--- src/rtl/clk_mon_pkg.sv ---
// Shared definitions for the clock ratio monitor: FSM state encoding, parameter defaults
// and the duty-cycle acceptance rule used when CLK_MON_DUTY_CHECK_EN is defined.
package clk_mon_pkg;

    typedef enum logic [1:0] {
        ST_IDLE    = 2'd0,
        ST_SYNC    = 2'd1,
        ST_MEASURE = 2'd2,
        ST_LOCKED  = 2'd3
    } monState_t;

    localparam int RATIO_WIDTH_DEF = 8;
    localparam int LOCK_COUNT_DEF  = 4;

    // An odd ratio cannot split evenly, so either rounding of half the period is accepted.
    function automatic logic dutyMatch(input int unsigned highTime, input int unsigned expRatio);
        return (highTime == (expRatio >> 1)) || (highTime == ((expRatio + 1) >> 1));
    endfunction

endpackage

--- src/rtl/clk_mon_edge_det.sv ---
// Brings the asynchronous divided clock into the i_ref_clk domain through two flops
// and a third flop for edge detection; all edges see the same fixed latency.
module clk_mon_edge_det (
    input  logic i_ref_clk,
    input  logic i_rst_n,
    input  logic i_div_clk,
    output logic o_level,
    output logic o_rise,
    output logic o_fall
);

    logic r_meta;
    logic r_sync;
    logic r_prev;

    always_ff @(posedge i_ref_clk or negedge i_rst_n) begin
        if (!i_rst_n) begin
            r_meta <= 1'b0;
            r_sync <= 1'b0;
            r_prev <= 1'b0;
        end else begin
            r_meta <= i_div_clk;
            r_sync <= r_meta;
            r_prev <= r_sync;
        end
    end

    assign o_level = r_sync;
    assign o_rise  = r_sync & ~r_prev;
    assign o_fall  = ~r_sync & r_prev;

endmodule

--- src/rtl/clk_ratio_mon.sv ---
// Clock ratio monitor: measures period and high time of i_div_clk in i_ref_clk cycles and tracks lock.
// Build macro CLK_MON_DUTY_CHECK_EN additionally requires the high time to be half the expected ratio.
module clk_ratio_mon
    import clk_mon_pkg::*;
#(
    parameter int RATIO_WIDTH = RATIO_WIDTH_DEF,
    parameter int LOCK_COUNT  = LOCK_COUNT_DEF
) (
    input  logic                   i_ref_clk,
    input  logic                   i_rst_n,
    input  logic                   i_en,
    input  logic                   i_div_clk,
    input  logic [RATIO_WIDTH-1:0] i_exp_ratio,
    output logic [RATIO_WIDTH-1:0] o_meas_ratio,
    output logic [RATIO_WIDTH-1:0] o_high_time,
    output logic                   o_valid,
    output logic                   o_locked,
    output logic                   o_err,
    output logic                   o_stuck
);

    localparam int MATCH_W = $clog2(LOCK_COUNT + 1);
    localparam logic [RATIO_WIDTH-1:0] CNT_MAX    = {RATIO_WIDTH{1'b1}};
    localparam logic [RATIO_WIDTH-1:0] CNT_ONE    = RATIO_WIDTH'(1);
    localparam logic [RATIO_WIDTH-1:0] MIN_RATIO  = RATIO_WIDTH'(2);
    localparam logic [MATCH_W-1:0]     MATCH_LAST = MATCH_W'(LOCK_COUNT - 1);
    localparam logic [MATCH_W-1:0]     MATCH_FULL = MATCH_W'(LOCK_COUNT);
    localparam logic [MATCH_W-1:0]     MATCH_ONE  = MATCH_W'(1);

    monState_t              r_state;
    logic [MATCH_W-1:0]     r_matchCnt;
    logic [RATIO_WIDTH-1:0] r_periodCnt;
    logic [RATIO_WIDTH-1:0] r_highCnt;

    logic w_level;
    logic w_rise;
    logic w_fall;
    logic w_saturated;
    logic w_ratioOk;
    logic w_dutyOk;
    logic w_match;

    clk_mon_edge_det u_edge_det (
        .i_ref_clk (i_ref_clk),
        .i_rst_n   (i_rst_n),
        .i_div_clk (i_div_clk),
        .o_level   (w_level),
        .o_rise    (w_rise),
        .o_fall    (w_fall)
    );

    assign w_saturated = (r_periodCnt == CNT_MAX);
    assign w_ratioOk   = (i_exp_ratio >= MIN_RATIO);

`ifdef CLK_MON_DUTY_CHECK_EN
    assign w_dutyOk = dutyMatch(32'(r_highCnt), 32'(i_exp_ratio));
`else
    assign w_dutyOk = 1'b1;
`endif

    assign w_match = (r_periodCnt == i_exp_ratio) && w_dutyOk;

    // Both counters restart at 1 on the rise itself, so on the next rise they hold full cycle counts.
    always_ff @(posedge i_ref_clk or negedge i_rst_n) begin
        if (!i_rst_n) begin
            r_periodCnt <= '0;
            r_highCnt   <= '0;
        end else if (w_rise) begin
            r_periodCnt <= CNT_ONE;
            r_highCnt   <= CNT_ONE;
        end else begin
            if (!w_saturated) begin
                r_periodCnt <= r_periodCnt + CNT_ONE;
            end
            if (w_level && !w_fall && (r_highCnt != CNT_MAX)) begin
                r_highCnt <= r_highCnt + CNT_ONE;
            end
        end
    end

    always_ff @(posedge i_ref_clk or negedge i_rst_n) begin
        if (!i_rst_n) begin
            r_state      <= ST_IDLE;
            r_matchCnt   <= '0;
            o_meas_ratio <= '0;
            o_high_time  <= '0;
            o_valid      <= 1'b0;
            o_locked     <= 1'b0;
            o_err        <= 1'b0;
            o_stuck      <= 1'b0;
        end else begin
            o_valid <= 1'b0;
            o_err   <= 1'b0;
            if (w_rise) begin
                o_stuck <= 1'b0;
            end
            if (!i_en || !w_ratioOk) begin
                r_state    <= ST_IDLE;
                r_matchCnt <= '0;
                o_locked   <= 1'b0;
            end else begin
                case (r_state)
                    ST_IDLE: begin
                        r_state <= ST_SYNC;
                    end
                    ST_SYNC: begin
                        if (w_rise) begin
                            r_state <= ST_MEASURE;
                        end
                    end
                    ST_MEASURE, ST_LOCKED: begin
                        if (w_rise) begin
                            o_meas_ratio <= r_periodCnt;
                            o_high_time  <= r_highCnt;
                            o_valid      <= 1'b1;
                            if (r_state == ST_LOCKED) begin
                                if (!w_match) begin
                                    o_err      <= 1'b1;
                                    o_locked   <= 1'b0;
                                    r_matchCnt <= '0;
                                    r_state    <= ST_MEASURE;
                                end
                            end else if (!w_match) begin
                                r_matchCnt <= '0;
                            end else if (r_matchCnt == MATCH_LAST) begin
                                r_matchCnt <= MATCH_FULL;
                                o_locked   <= 1'b1;
                                r_state    <= ST_LOCKED;
                            end else begin
                                r_matchCnt <= r_matchCnt + MATCH_ONE;
                            end
                        end else if (w_saturated) begin
                            // No rise for a full counter range: re-acquire from scratch.
                            o_stuck    <= 1'b1;
                            o_locked   <= 1'b0;
                            r_matchCnt <= '0;
                            r_state    <= ST_SYNC;
                        end
                    end
                    default: begin
                        r_state <= ST_IDLE;
                    end
                endcase
            end
        end
    end

endmodule
--- config.mk ---
export PLATFORM = ihp-sg13g2
export DESIGN_NAME = clk_ratio_mon
export DESIGN_NICKNAME = d
export VERILOG_FILES = /design/src/rtl/clk_mon_pkg.sv /design/src/rtl/clk_mon_edge_det.sv /design/src/rtl/clk_ratio_mon.sv
export SDC_FILE = /design/constraint.sdc
export NUM_CORES = 1
export LEC_CHECK = 0
export ABC_AREA = 1
export BUFFER_PORTS_ARGS = -buffer_cell sg13g2_buf_2
export CAP_MARGIN = 10
export CORE_UTILIZATION = 56
export DETAILED_ROUTE_END_ITERATION = 8
export PLACE_DENSITY = 0.81
export SYNTH_ARGS = -nofsm -noshare
export SYNTH_HDL_FRONTEND = slang
export SYNTH_HIERARCHICAL = 1
export SYNTH_SLANG_ARGS = --single-unit
--- constraint.sdc ---
create_clock -name i_ref_clk -period 1.85 [get_ports i_ref_clk]
set_clock_uncertainty 0.1 [all_clocks]
set_input_delay 0.2775 -clock i_ref_clk [delete_from_list [all_inputs] [get_ports i_ref_clk]]
set_output_delay 0.2775 -clock i_ref_clk [all_outputs]
set_load 0.02 [all_outputs]
Word-level counts from Yosys, hierarchy flattened
Index checks and enable logic that the tools add are counted.

Memories: 0. Logic and storage cells: 95. Register bits after elaboration: 44. Input bits: 12. Latch bits: 0. Output and inout bits: 20. Bits in read-only memories: 0. Bits in writable memories: 0.

Reduce and logical (&&, ||, !) cells: 15. Magnitude comparators: 1. Muxes and demuxes: 42. Equality and inequality tests: 16. Bitwise gates (word level): 5. $mul: 0. Shifts and indexed selects: 0. Add/sub/neg operators: 3. Divide/modulo/power cells: 0.

Operator list (count): $mux W8 (4); $mux W3 (8); $mux W1 (21); $add A8 B1 Y8 const B (2); $mux W2 (8); $ne A5 B5 Y1 const B (3); $ne A4 B4 Y1 const B (3); $reduce_and A5 Y1 (2); $eq A8 B8 Y1 (1); $eq A8 B8 Y1 const B (1); $ge A8 B2 Y1 const B (1); $ne A8 B8 Y1 const B (1); $pmux W2 S3 (1); $reduce_and A3 Y1 (2); $eq A2 B2 Y1 const B (2); $ne A4 B3 Y1 const B (1); $reduce_bool A2 Y1 (2); $add A3 B1 Y3 const B (1); $eq A3 B2 Y1 const B (1); $logic_not A1 Y1 (3); $ne A3 B2 Y1 const B (1); $not A1 Y1 (3); $reduce_bool A3 Y1 (1); $and A1 B1 Y1 (2); other kinds (6) (7).

Logic depth before layout (Yosys ltp)
Gate-level depths: netlist (run 1).

Word-level depth: 7. Gate-level depth with buffers: 12. Depth with buffers taken out: 12.

By module
The synthesis (run 1) kept the hierarchy.

Modules (own cells, without submodules): clk_ratio_mon (cells an instance 227, area each 3617.9 sq um, seq. area each 2008.5 sq um, instances 1); clk_mon_edge_det (cells an instance 7, area each 183.3 sq um, seq. area each 147.0 sq um, instances 1).

Worst setup path before layout (run 1)
No wires, ideal clock.

Kind: flip-flop to flip-flop. Start point: register r_periodCnt[0]. End point: register o_locked. Arrival time: 1.090 ns. Path slack: 0.537 ns. Required time: 1.627 ns. Setup time: 0.123 ns. Period minus slack after synthesis: 1.313 ns. Buffers on the path: 1. Cell stages (with the launch flop): 9. Cells stage by stage: dfrbpq_1 -> nand3_1 -> nor3_2 -> nand4_1 -> nand2_2 -> nand3_1 -> buf_4 -> nor2_1 -> a21oi_1.

Longest elaborated chain between the ends: 3. Elaborated cells between the ends (all ways): 6. Classes of those cells: eq/ne (4); reduce/logical (2).

RTL lines: start: declaration (RTL line clk_ratio_mon.sv:32) `logic [RATIO_WIDTH-1:0] r_periodCnt;`; start signal: assignment (RTL line clk_ratio_mon.sv:73) `r_periodCnt <= r_periodCnt + CNT_ONE;`; $eq A8 B8 Y1 (on tied branches) (RTL line clk_ratio_mon.sv:61, clk_ratio_mon.sv:52); $ne A4 B4 Y1 (no line) / $reduce_bool A3 Y1 (equally long branches); $reduce_and A5 Y1 (no line) (*); end signal: assignment (RTL line clk_ratio_mon.sv:88) `o_locked <= 1'b0;`; end signal: assignment (RTL line clk_ratio_mon.sv:100) `o_locked <= 1'b0;`; end signal: assignment (RTL line clk_ratio_mon.sv:119) `o_locked <= 1'b0;`; end: declaration (RTL line clk_ratio_mon.sv:17) `output logic o_locked,`.

Every way passes the cells marked *; elsewhere a longest branch is shown, timed or not. A chain may end at the register's enable or synchronous reset.

Worst setup path in the final report (run 1)
Start point: register r_periodCnt[0]. End point: register r_matchCnt[2].

Longest elaborated chain between the ends: 6. Elaborated cells between the ends (all ways): 10. Classes of those cells: eq/ne (3); mux (5); reduce/logical (2).

RTL lines: $eq A8 B8 Y1 (RTL line clk_ratio_mon.sv:61) `assign w_match = (r_periodCnt == i_exp_ratio) && w_dutyOk;`; $mux W3 (RTL line clk_ratio_mon.sv:123) `end else if (!w_match) begin`; $mux W3 (RTL line clk_ratio_mon.sv:116) `if (r_state == ST_LOCKED) begin`; $mux W3 (RTL line clk_ratio_mon.sv:112) `if (w_rise) begin`; $mux W3 (RTL line clk_ratio_mon.sv:102) `case (r_state)`; $mux W3 (RTL line clk_ratio_mon.sv:97) `if (!i_en || !w_ratioOk) begin`; end signal: assignment (RTL line clk_ratio_mon.sv:130) `r_matchCnt <= r_matchCnt + MATCH_ONE;`; end: declaration (RTL line clk_ratio_mon.sv:31) `logic [MATCH_W-1:0] r_matchCnt;`.

Several ways; a longest one is shown, not always the timed one. The select of a mux whose other input is x is not followed.

==> impl_metrics.json, run 1 <==
{
  "ctsResizeCount": 0,
  "endpoint_kind": "flop",
  "dp_hpwl_microns": 4871,
  "wire_per_inst_microns": 21.60,
  "path_buf_inv": 0,
  "critPathRequiredTime_ns": 1.84,
  "fmax_ghz": 0.6688,
  "gr-usage-all-layers_pct": 6.631,
  "utilization_pct": 65.44,
  "first_global_vias": 1674,
  "synthesis.instances": 234,
  "antenna_cells": 0,
  "cts_setup_buffers": 0,
  "cts_tree": "built",
  "drc_errors": 0,
  "period_share_pct": 80.82,
  "dieArea_sq_mm": 0.01378,
  "syn2layout_area_growth_pct": 12.17,
  "grt_max_degree": 9,
  "synth_nets": 246,
  "final-max-slew-violation-count": 0,
  "avgSynthCellArea_sq_um": 16.24,
  "gp_congestion": 0.4697,
  "via_per_inst": 5.870,
  "cp.arrival_ns": 1.49,
  "yosys_warnings": 4,
  "yosysUniqueCellTypes": 23,
  "coreArea_sq_mm": 0.006516,
  "ctsRootBufferMaster": "buf_4",
  "grt_first_pass_wirelength_microns": 9979,
  "power.total_w": 0.002548,
  "start_kind": "flop",
  "grt_overflow": 0,
  "leakage_nw": 158.9,
  "cts_made_buffers": 9,
  "drtIter0Drc": 87,
  "tns_ns": 0,
  "worstPathMaxFanout": 7,
  "critPathTopFamily": "simple AND/OR/NAND/NOR gates",
  "route.metal3.wl_microns": 2720,
  "ant_nets": 0,
  "wl_metal4_microns": 163,
  "synth_common_cells": "dfrbpq_1, nor2_1, nand2_1",
  "h-tree-depth": 3,
  "die-height_microns": 117.4,
  "n_tap_cell": 0,
  "crit_top_cell": "nand3_1",
  "finalHoldViolCount": 0,
  "drv_cap": 0,
  "path_class": "reg2reg",
  "die_w_microns": 117.4,
  "synth_top_area_share_pct": 56.71,
  "worst_pin_slew_ns": 0.3063,
  "wl_metal2_microns": 3273,
  "synthTopCellsByArea": "dfrbpq_1, nor2_1, nand2_1",
  "clkTransAtPathRegs_ns": 0.05,
  "antenna_found_initial": 0,
  "num_vias": 1673,
  "yosysSeqAreaShare_pct": 56.71,
  "routed_wirelength_microns": 6157,
  "clockBufferDepth": 2,
  "num_rows": 21,
  "hold_class": "in2reg",
  "critPathSlowestCell": "dfrbpq_1",
  "grt_setup_unrepaired": "no",
  "synth_seq_cells": 44,
  "yosysMostFrequentCell": "dfrbpq_1",
  "netlist_area_sq_mm": 0.003801,
  "pin_count": 32,
  "worstPathCellList": "nand3_1, nor3_2, nand4_1, nand2_2, nand3_1, o21ai_1",
  "ys.flop_type": "dfrbpq_1",
  "drv_fanout": 0,
  "ir_drop_uv": 6989,
  "clk_latency_ns": 0.23,
  "relSlewSlack_pct": 87.78,
  "power.density_mw_per_mm2": 597.7,
  "dr.pass1.iters": 4,
  "setup_viol": 0,
  "finalCriticalPeriod_ns": 1.495,
  "layout-drive-gt1-share_pct": 18.25,
  "top_layer_used": "Metal4",
  "yosysTopAreaCell": "dfrbpq_1",
  "cts_hold_buffers": 0,
  "status": "complete, no violations",
  "fillers": 336,
  "slowest_delay_ns": 0.25,
  "clock-sinks": 44,
  "numPortBuffers": 31,
  "start_util_pct": 58.34,
  "fin_nets": 295
}
## worst register-to-register path, stage delays in order (launching register included)
cell and delay (ns):
dfrbpq_1 0.25, nand3_1 0.21, nor3_2 0.16, nand4_1 0.17, nand2_2 0.08, nand3_1 0.24, o21ai_1 0.14
## power breakdown
group | total [W] | internal, W | switching (W)
sequential | 0.00168 | 0.00158 | 0.0000930
combinational | 0.000483 | 0.000204 | 0.000279
clock | 0.000390 | 0.000185 | 0.000205
## metrics by stage
stage / instance area (sq um) / hold slack, ns / std cells / setup slack, ns
3_3_place_gp: 4111 / 0.08628 / 272 / 0.3836
4_1_cts: 4264 / 0.02415 / 285 / 0.3717
5_1_grt: 4264 / 0.003496 / 285 / 0.1931
3_5_place_dp: 4111 / 0.08795 / 272 / 0.3215
6_report: 4264 / 0.03282 / 285 / 0.3548
2_1_floorplan: 3801 / 0.08358 / 234 / 0.5369
## state kept, by name, summed over array words and instances, names as in the netlist
register,cells
r_state,2
o_locked,1
r_matchCnt,3
r_periodCnt,8
u_edge_det/r_meta,1
o_high_time,8
o_meas_ratio,8
o_stuck,1
u_edge_det/r_prev,1
o_err,1
r_highCnt,8
u_edge_det/o_level,1
o_valid,1
## area by class of cell
cell class,instances,area (sq um),area share (%)
Sequential cell,44,2156,50.55
Clock inverter,4,21.77,0.5106
Clock buffer,9,130.6,3.064
Timing Repair Buffer,45,384.7,9.021
Multi-Input combinational cell,158,1432,33.57
Inverter,25,139.7,3.277
## final timing paths
| check | start | to | slack (ns) | depth (start not counted) |
|---|---|---|---|---|
| worst max register to register | r_periodCnt[0] | r_matchCnt[2] | 0.35 | 6 |
| max in group asynchronous | i_rst_n | o_err | 1.01 | 3 |
| worst max-delay path | r_periodCnt[0] | r_matchCnt[2] | 0.35 | 6 |
| worst min register to register | u_edge_det/r_meta | u_edge_det/o_level | 0.10 | 0 |
| min in group asynchronous | i_rst_n | o_high_time[7] | 0.19 | 1 |
| worst min-delay path | i_div_clk | u_edge_det/r_meta | 0.03 | 1 |
## cell usage in the layout (no fill, tap or decap), types with 4 or more instances in the layout
cell type and instances:
nand2_2 5, nand2_1 33, o21ai_1 22, a21oi_1 18, nor2b_1 5, nand3_1 11
inv_1 27, mux2_1 4, buf_2 32, buf_1 13, xnor2_1 9, nor2_1 36
nand2b_1 4, dfrbpq_1 44, buf_4 9
## cells by family after synthesis
kind of cell | after synthesis | share of synthesized area [%]
AO/OA/AOI/OAI | 41 | 9.881
XOR/XNOR | 9 | 3.437
buffers and inverters | 32 | 5.632
flip-flops | 44 | 56.71
multiplexers | 5 | 2.434
AND/OR/NAND/NOR | 103 | 21.91
## per-layer routing
| metal | GRT usage [%] | vias up |
|---|---|---|
| Metal1 | - | 892 |
| Metal2 | 17.22 | 744 |
| Metal4 | 0.06889 | 0 |
| Metal5 | 0 | - |
| Metal3 | 10.14 | 37 |
Power figures use the tool's default switching activity.
==> inputs of run 2 (changes only) <==
--- a/config.mk
+++ b/config.mk
@@ -5,12 +5,12 @@
 export SDC_FILE = /design/constraint.sdc
 export NUM_CORES = 1
 export LEC_CHECK = 0
-export ABC_AREA = 1
+export ABC_AREA = 0
 export BUFFER_PORTS_ARGS = -buffer_cell sg13g2_buf_2
 export CAP_MARGIN = 10
-export CORE_UTILIZATION = 56
+export CORE_UTILIZATION = 51
 export DETAILED_ROUTE_END_ITERATION = 8
-export PLACE_DENSITY = 0.81
+export PLACE_DENSITY = 0.77
 export SYNTH_ARGS = -nofsm -noshare
 export SYNTH_HDL_FRONTEND = slang
 export SYNTH_HIERARCHICAL = 1
==> constraint.sdc (replaced) <==
create_clock -name i_ref_clk -period 1.3 [get_ports i_ref_clk]
set_clock_uncertainty 0.1 [all_clocks]
set_input_delay 0.195 -clock i_ref_clk [delete_from_list [all_inputs] [get_ports i_ref_clk]]
set_output_delay 0.195 -clock i_ref_clk [all_outputs]
set_load 0.02 [all_outputs]
==> impl_metrics.json, run 2 <==
{
  "status": "complete, no violations",
  "clkPwrFrac_pct": 17.9,
  "h-tree-depth": 3,
  "grt_max_degree": 9,
  "tns_ns": 0,
  "dieArea_sq_mm": 0.01467,
  "syn2layout_area_growth_pct": 16.98,
  "wire_per_inst_microns": 23.45,
  "avgSynthCellArea_sq_um": 20.23,
  "yosysSeqAreaShare_pct": 56.98,
  "path_class": "reg2reg",
  "ctsRootBufferMaster": "buf_4",
  "multi_input_area_sq_mm": 0.001448,
  "grt_first_pass_wirelength_microns": 9439,
  "gp_congestion": 0.4556,
  "synth_top_area_share_pct": 56.98,
  "n_tap_cell": 0,
  "finalHoldViolCount": 0,
  "intPower_w": 0.002508,
  "wl_metal4_microns": 152,
  "clockBufferDepth": 2,
  "clkTransAtPathRegs_ns": 0.05,
  "synth_mux_area_share_pct": 8.154,
  "synth_compound_area_share_pct": 6.090,
  "final-max-slew-violation-count": 0,
  "clock-sinks": 44,
  "synthXorXnorAreaFrac_pct": 6.523,
  "dp_cells": 237,
  "relSlewSlack_pct": 91.14,
  "timing.hold.ws_ns": 0.09114,
  "mostFrequentLayoutCells": "buf_2, dfrbpq_1, buf_1",
  "final_cells": 257,
  "fmax_ghz": 0.8157,
  "routed_wirelength_microns": 6027,
  "synthTopCellsByArea": "dfrbpq_1, mux2_1, xnor2_1",
  "antenna_cells": 0,
  "yosysUniqueCellTypes": 33,
  "critPathRequiredTime_ns": 1.31,
  "power.density_mw_per_mm2": 697.4,
  "first_global_vias": 1533,
  "seq_power_share_pct": 69.6,
  "top_layer_used": "Metal4",
  "gr-usage-all-layers_pct": 5.760,
  "cts_tree": "built",
  "setup_ws_ns": 0.07407,
  "start_util_pct": 53.24,
  "coreArea_sq_mm": 0.007105,
  "hold_class": "in2async",
  "numPortBuffers": 31,
  "synthesis.instances": 187,
  "antenna_found_initial": 0,
  "mostFrequentLayoutCell": "buf_2",
  "synth_seq_cells": 44,
  "num_vias": 1538,
  "die-height_microns": 121.1,
  "ant_nets": 0,
  "slowest_delay_ns": 0.21,
  "endpoint_kind": "flop",
  "dr.pass1.iters": 4,
  "fin_nets": 267,
  "num_rows": 22,
  "regArea_sq_mm": 0.002165,
  "utilization_pct": 62.28,
  "synth_comb_area_leader": "simple AND/OR/NAND/NOR gates",
  "pwr-share-comb_pct": 12.4,
  "pre_cts_slack_ns": -0.006209,
  "critPathSlowestCell": "dfrbpq_2",
  "fillers": 346,
  "route.metal3.wl_microns": 2565,
  "yosysTopAreaCell": "dfrbpq_1",
  "p_sw_share_pct": 18.74,
  "yosys_warnings": 4,
  "wl_metal2_microns": 3309,
  "dp_hpwl_microns": 4489,
  "die_w_microns": 121.1,
  "finalCriticalPeriod_ns": 1.226,
  "via_per_inst": 5.984,
  "cts_made_buffers": 9,
  "layout-drive-gt1-share_pct": 26.85,
  "worstPathMaxFanout": 6,
  "cp.arrival_ns": 1.24,
  "synthSimpleGateAreaFrac_pct": 17.07,
  "drtIter0Drc": 61,
  "drv_cap": 0,
  "ys.flop_type": "dfrbpq_1",
  "drv_fanout": 0,
  "clk_latency_ns": 0.23,
  "grt_overflow": 0,
  "start_kind": "flop",
  "period_share_pct": 94.30,
  "drc_errors": 0,
  "ir_drop_uv": 4173,
  "setup_viol": 0,
  "worstPathCellList": "buf_8, nand4_1, o21ai_1, a21oi_2, nor2_2, mux2_1",
  "leakage_nw": 195.3,
  "synth_nets": 199,
  "netlist_area_sq_mm": 0.003783,
  "synth_common_cells": "dfrbpq_1, mux2_1, xnor2_1",
  "worst_pin_slew_ns": 0.2221,
  "p_sw_w": 0.0005784,
  "rr_worst_depth": 6,
  "yosysMostFrequentCell": "dfrbpq_1",
  "pin_count": 32
}
## run 2: cell count changes in the layout (fill, tap and decap cells not counted), moves of 12 or more
| cell | delta |
|---|---|
| nand2_1 | -23 |
| nor2_1 | -21 |
| o21ai_1 | -15 |
| mux2_1 | +13 |
| inv_1 | -12 |
## run 2: layout make-up
class | count | area share, %
Clock inverter | 4 | 0.4920
Sequential cell | 44 | 48.91
Timing Repair Buffer | 64 | 13.57
Clock buffer | 9 | 2.952
Multi-Input combinational cell | 125 | 32.72
Inverter | 11 | 1.353
## run 2: timing repair
item / 4_1_cts / 5_1_grt
setup buffers: 0 / 6
hold endpoints to repair: 1 / 0
endpoints found under the setup margin: 0 / 7
resized for setup: 0 / 11
hold buffers: 1 / 0
## run 2: per-stage QoR
stage,total power [W],area [sq um]
after CTS,0.003088,4322
after detailed placement,0.002537,4153
after floorplan,0.002381,3783
after global placement,0.002526,4153
final,0.003086,4425
after global routing,0.003201,4425
## run 2: worst paths after layout
path | start | end | slack [ns]
worst min-delay path | i_rst_n | r_state[0] | 0.09
min in group i_ref_clk | u_edge_det/r_meta | u_edge_det/o_level | 0.10
worst min register to register | u_edge_det/r_meta | u_edge_det/o_level | 0.10
worst max-delay path | r_periodCnt[6] | r_matchCnt[0] | 0.07
worst max register to register | r_periodCnt[6] | r_matchCnt[0] | 0.07
max in group asynchronous | i_rst_n | o_meas_ratio[6] | 0.67
## run 2: kinds of logic after synthesis
logic type | after synthesis
AOI/OAI and AO/OA | 23
xor gates and xnor gates | 17
buffers and inverters | 18
DFF | 44
muxes | 17
and+or+nand+nor | 68
## run 2: power groups by stage
stage          Combinational [W]  Sequential (W)  Clock [W]
2_1_floorplan           0.000194         0.00219          0
3_3_place_gp            0.000363         0.00216          0
3_5_place_dp            0.000372         0.00217          0
4_1_cts                 0.000375         0.00214   0.000571
5_1_grt                 0.000418         0.00216   0.000621
6_report                0.000384         0.00215   0.000554
## run 2: worst max-delay path, delay by kind of cell (launching register included)
| family | cells | cell delay [ns] |
|---|---|---|
| flip-flops | 1 | 0.21 |
| AO/OA/AOI/OAI | 2 | 0.27 |
| buffers and inverters | 1 | 0.08 |
| multiplexers | 1 | 0.17 |
| AND/OR/NAND/NOR | 2 | 0.28 |
## run 2: layer usage
metal   up-vias  track usage, %
Metal5        -               0
Metal4        0               0
Metal3       39           8.735
Metal2      676           15.04
Metal1      823               -
==> inputs of run 3 (changes only) <==
--- a/config.mk
+++ b/config.mk
@@ -10,7 +10,9 @@
 export CAP_MARGIN = 10
 export CORE_UTILIZATION = 51
 export DETAILED_ROUTE_END_ITERATION = 8
-export PLACE_DENSITY = 0.77
+export PLACE_DENSITY = 0.81
+export REMOVE_ABC_BUFFERS = 1
+export SLEW_MARGIN = 10
 export SYNTH_ARGS = -nofsm -noshare
 export SYNTH_HDL_FRONTEND = slang
 export SYNTH_HIERARCHICAL = 1
==> impl_metrics.json, run 3 (synthesized netlist as in run 2, its figures left out) <==
{
  "grt_max_degree": 9,
  "dieArea_sq_mm": 0.01467,
  "clkTransAtPathRegs_ns": 0.05,
  "finalCriticalPeriod_ns": 1.237,
  "n_tap_cell": 0,
  "die_w_microns": 121.1,
  "clockBufferDepth": 2,
  "via_per_inst": 6.194,
  "leakage_nw": 196.6,
  "worstPathMaxFanout": 8,
  "drv_cap": 0,
  "ctsRootBufferMaster": "buf_4",
  "wire_per_inst_microns": 24.62,
  "clk_latency_ns": 0.23,
  "fin_nets": 263,
  "routed_wirelength_microns": 6229,
  "hold_class": "reg2reg",
  "min_to": "u_edge_det/o_level",
  "num_vias": 1567,
  "drtIter0Drc": 88,
  "pre_cts_slack_ns": 0.02313,
  "syn2layout_area_growth_pct": 14.72,
  "endpoint_kind": "flop",
  "critPathRequiredTime_ns": 1.30,
  "status": "complete, no violations",
  "dp_hpwl_microns": 4738,
  "rr_endpoint": "r_matchCnt[1]",
  "cts_made_buffers": 9,
  "grt_first_pass_wirelength_microns": 10060,
  "antenna_found_initial": 0,
  "coreArea_sq_mm": 0.007105,
  "cts_tree": "built",
  "finalHoldViolCount": 0,
  "drc_errors": 0,
  "worstReg2RegStart": "r_periodCnt[5]",
  "start_kind": "flop",
  "min_from": "u_edge_det/r_meta",
  "antenna_cells": 0,
  "final_cells": 253,
  "dr.pass1.iters": 4,
  "power.density_mw_per_mm2": 712.8,
  "grt_overflow": 0,
  "grt_most_used_layer": "Metal2",
  "mostFrequentLayoutCells": "dfrbpq_1, buf_2, buf_1",
  "ir_drop_uv": 2561,
  "setup_viol": 0,
  "drv_fanout": 0,
  "setup_ws_ns": 0.06284,
  "fmax_ghz": 0.8083,
  "grtUsagemetal2_pct": 15.95,
  "dp_cells": 237,
  "numPortBuffers": 31,
  "gr-usage-metal4_pct": 0.03255,
  "final-max-slew-violation-count": 0,
  "pin_count": 32,
  "start_util_pct": 53.24,
  "period_share_pct": 95.17,
  "whs_path_depth": 0,
  "metal3_usage_pct": 9.733,
  "regToRegSetupSlack_ns": 0.06,
  "num_rows": 22,
  "first_global_vias": 1583,
  "cp.arrival_ns": 1.24,
  "clock-sinks": 44,
  "path_class": "reg2reg",
  "gp_congestion": 0.5119,
  "layout-drive-gt1-share_pct": 22.53,
  "worst_pin_slew_ns": 0.2095,
  "rr_worst_depth": 7,
  "fillers": 358,
  "relSlewSlack_pct": 91.64,
  "mostFrequentLayoutCell": "dfrbpq_1",
  "power.total_w": 0.003094,
  "h-tree-depth": 3,
  "die-height_microns": 121.1,
  "gr-usage-all-layers_pct": 6.250,
  "timing.hold.ws_ns": 0.1014,
  "ant_nets": 0,
  "crit_start": "r_periodCnt[5]"
}
[run 3: how the worst max path moves through the flow]
stage	end	slack, ns	depth (start not counted)
6_report	r_matchCnt[1]	0.06	7
5_1_grt	r_matchCnt[1]	-0.02	7
4_1_cts	r_matchCnt[1]	0.01	5
3_5_place_dp	r_matchCnt[0]	0.02	7
3_3_place_gp	r_matchCnt[1]	0.03	5
2_1_floorplan	r_matchCnt[1]	-0.37	5
[run 3: timing repair]
item,4_1_cts,5_1_grt
setup endpoints to repair,0,7
hold buffers,1,0
setup buffers,0,2
hold endpoints to repair,1,0
gates resized for setup,0,3
[run 3: critical path, cell delays in order (launching register included)]
cell and delay, ns:
dfrbpq_1 0.26, xnor2_1 0.12, nand4_1 0.12, buf_2 0.12, nor2_2 0.07, buf_8 0.10
nand4_1 0.13, a22oi_1 0.10
[run 3: layout make-up]
type	instances	area, sq um	area share, %
flip-flops and latches	44	2159	49.75
repair buffers	60	533.4	12.29
inverters	11	59.88	1.380
multi-input cells	125	1435	33.07
clock buffers	9	130.6	3.010
clock inverters	4	21.77	0.5017
[run 3: power breakdown]
group / switching, W / internal (W) / total (W)
combinational: 0.000199 / 0.000191 / 0.000390
sequential: 0.0000991 / 0.00205 / 0.00215
clock: 0.000295 / 0.000263 / 0.000558
total: 0.000593 / 0.00250 / 0.00309
[run 3: routing by layer]
metal / wire length [microns] / vias to the layer above
Metal5: 7 / -
Metal4: 181 / 3
Metal3: 2699 / 41
Metal2: 3341 / 706
Metal1: - / 817
[run 3: metrics by stage]
stage | cell area [sq um] | setup TNS [ns] | utilization, %
floorplan | 3647 | -6.505 | -
global placement | 4131 | 0 | 58.15
detailed placement | 4131 | 0 | 58.15
CTS | 4300 | 0 | 60.52
global route | 4340 | -0.02123 | 61.08
finish | 4340 | 0 | 61.08
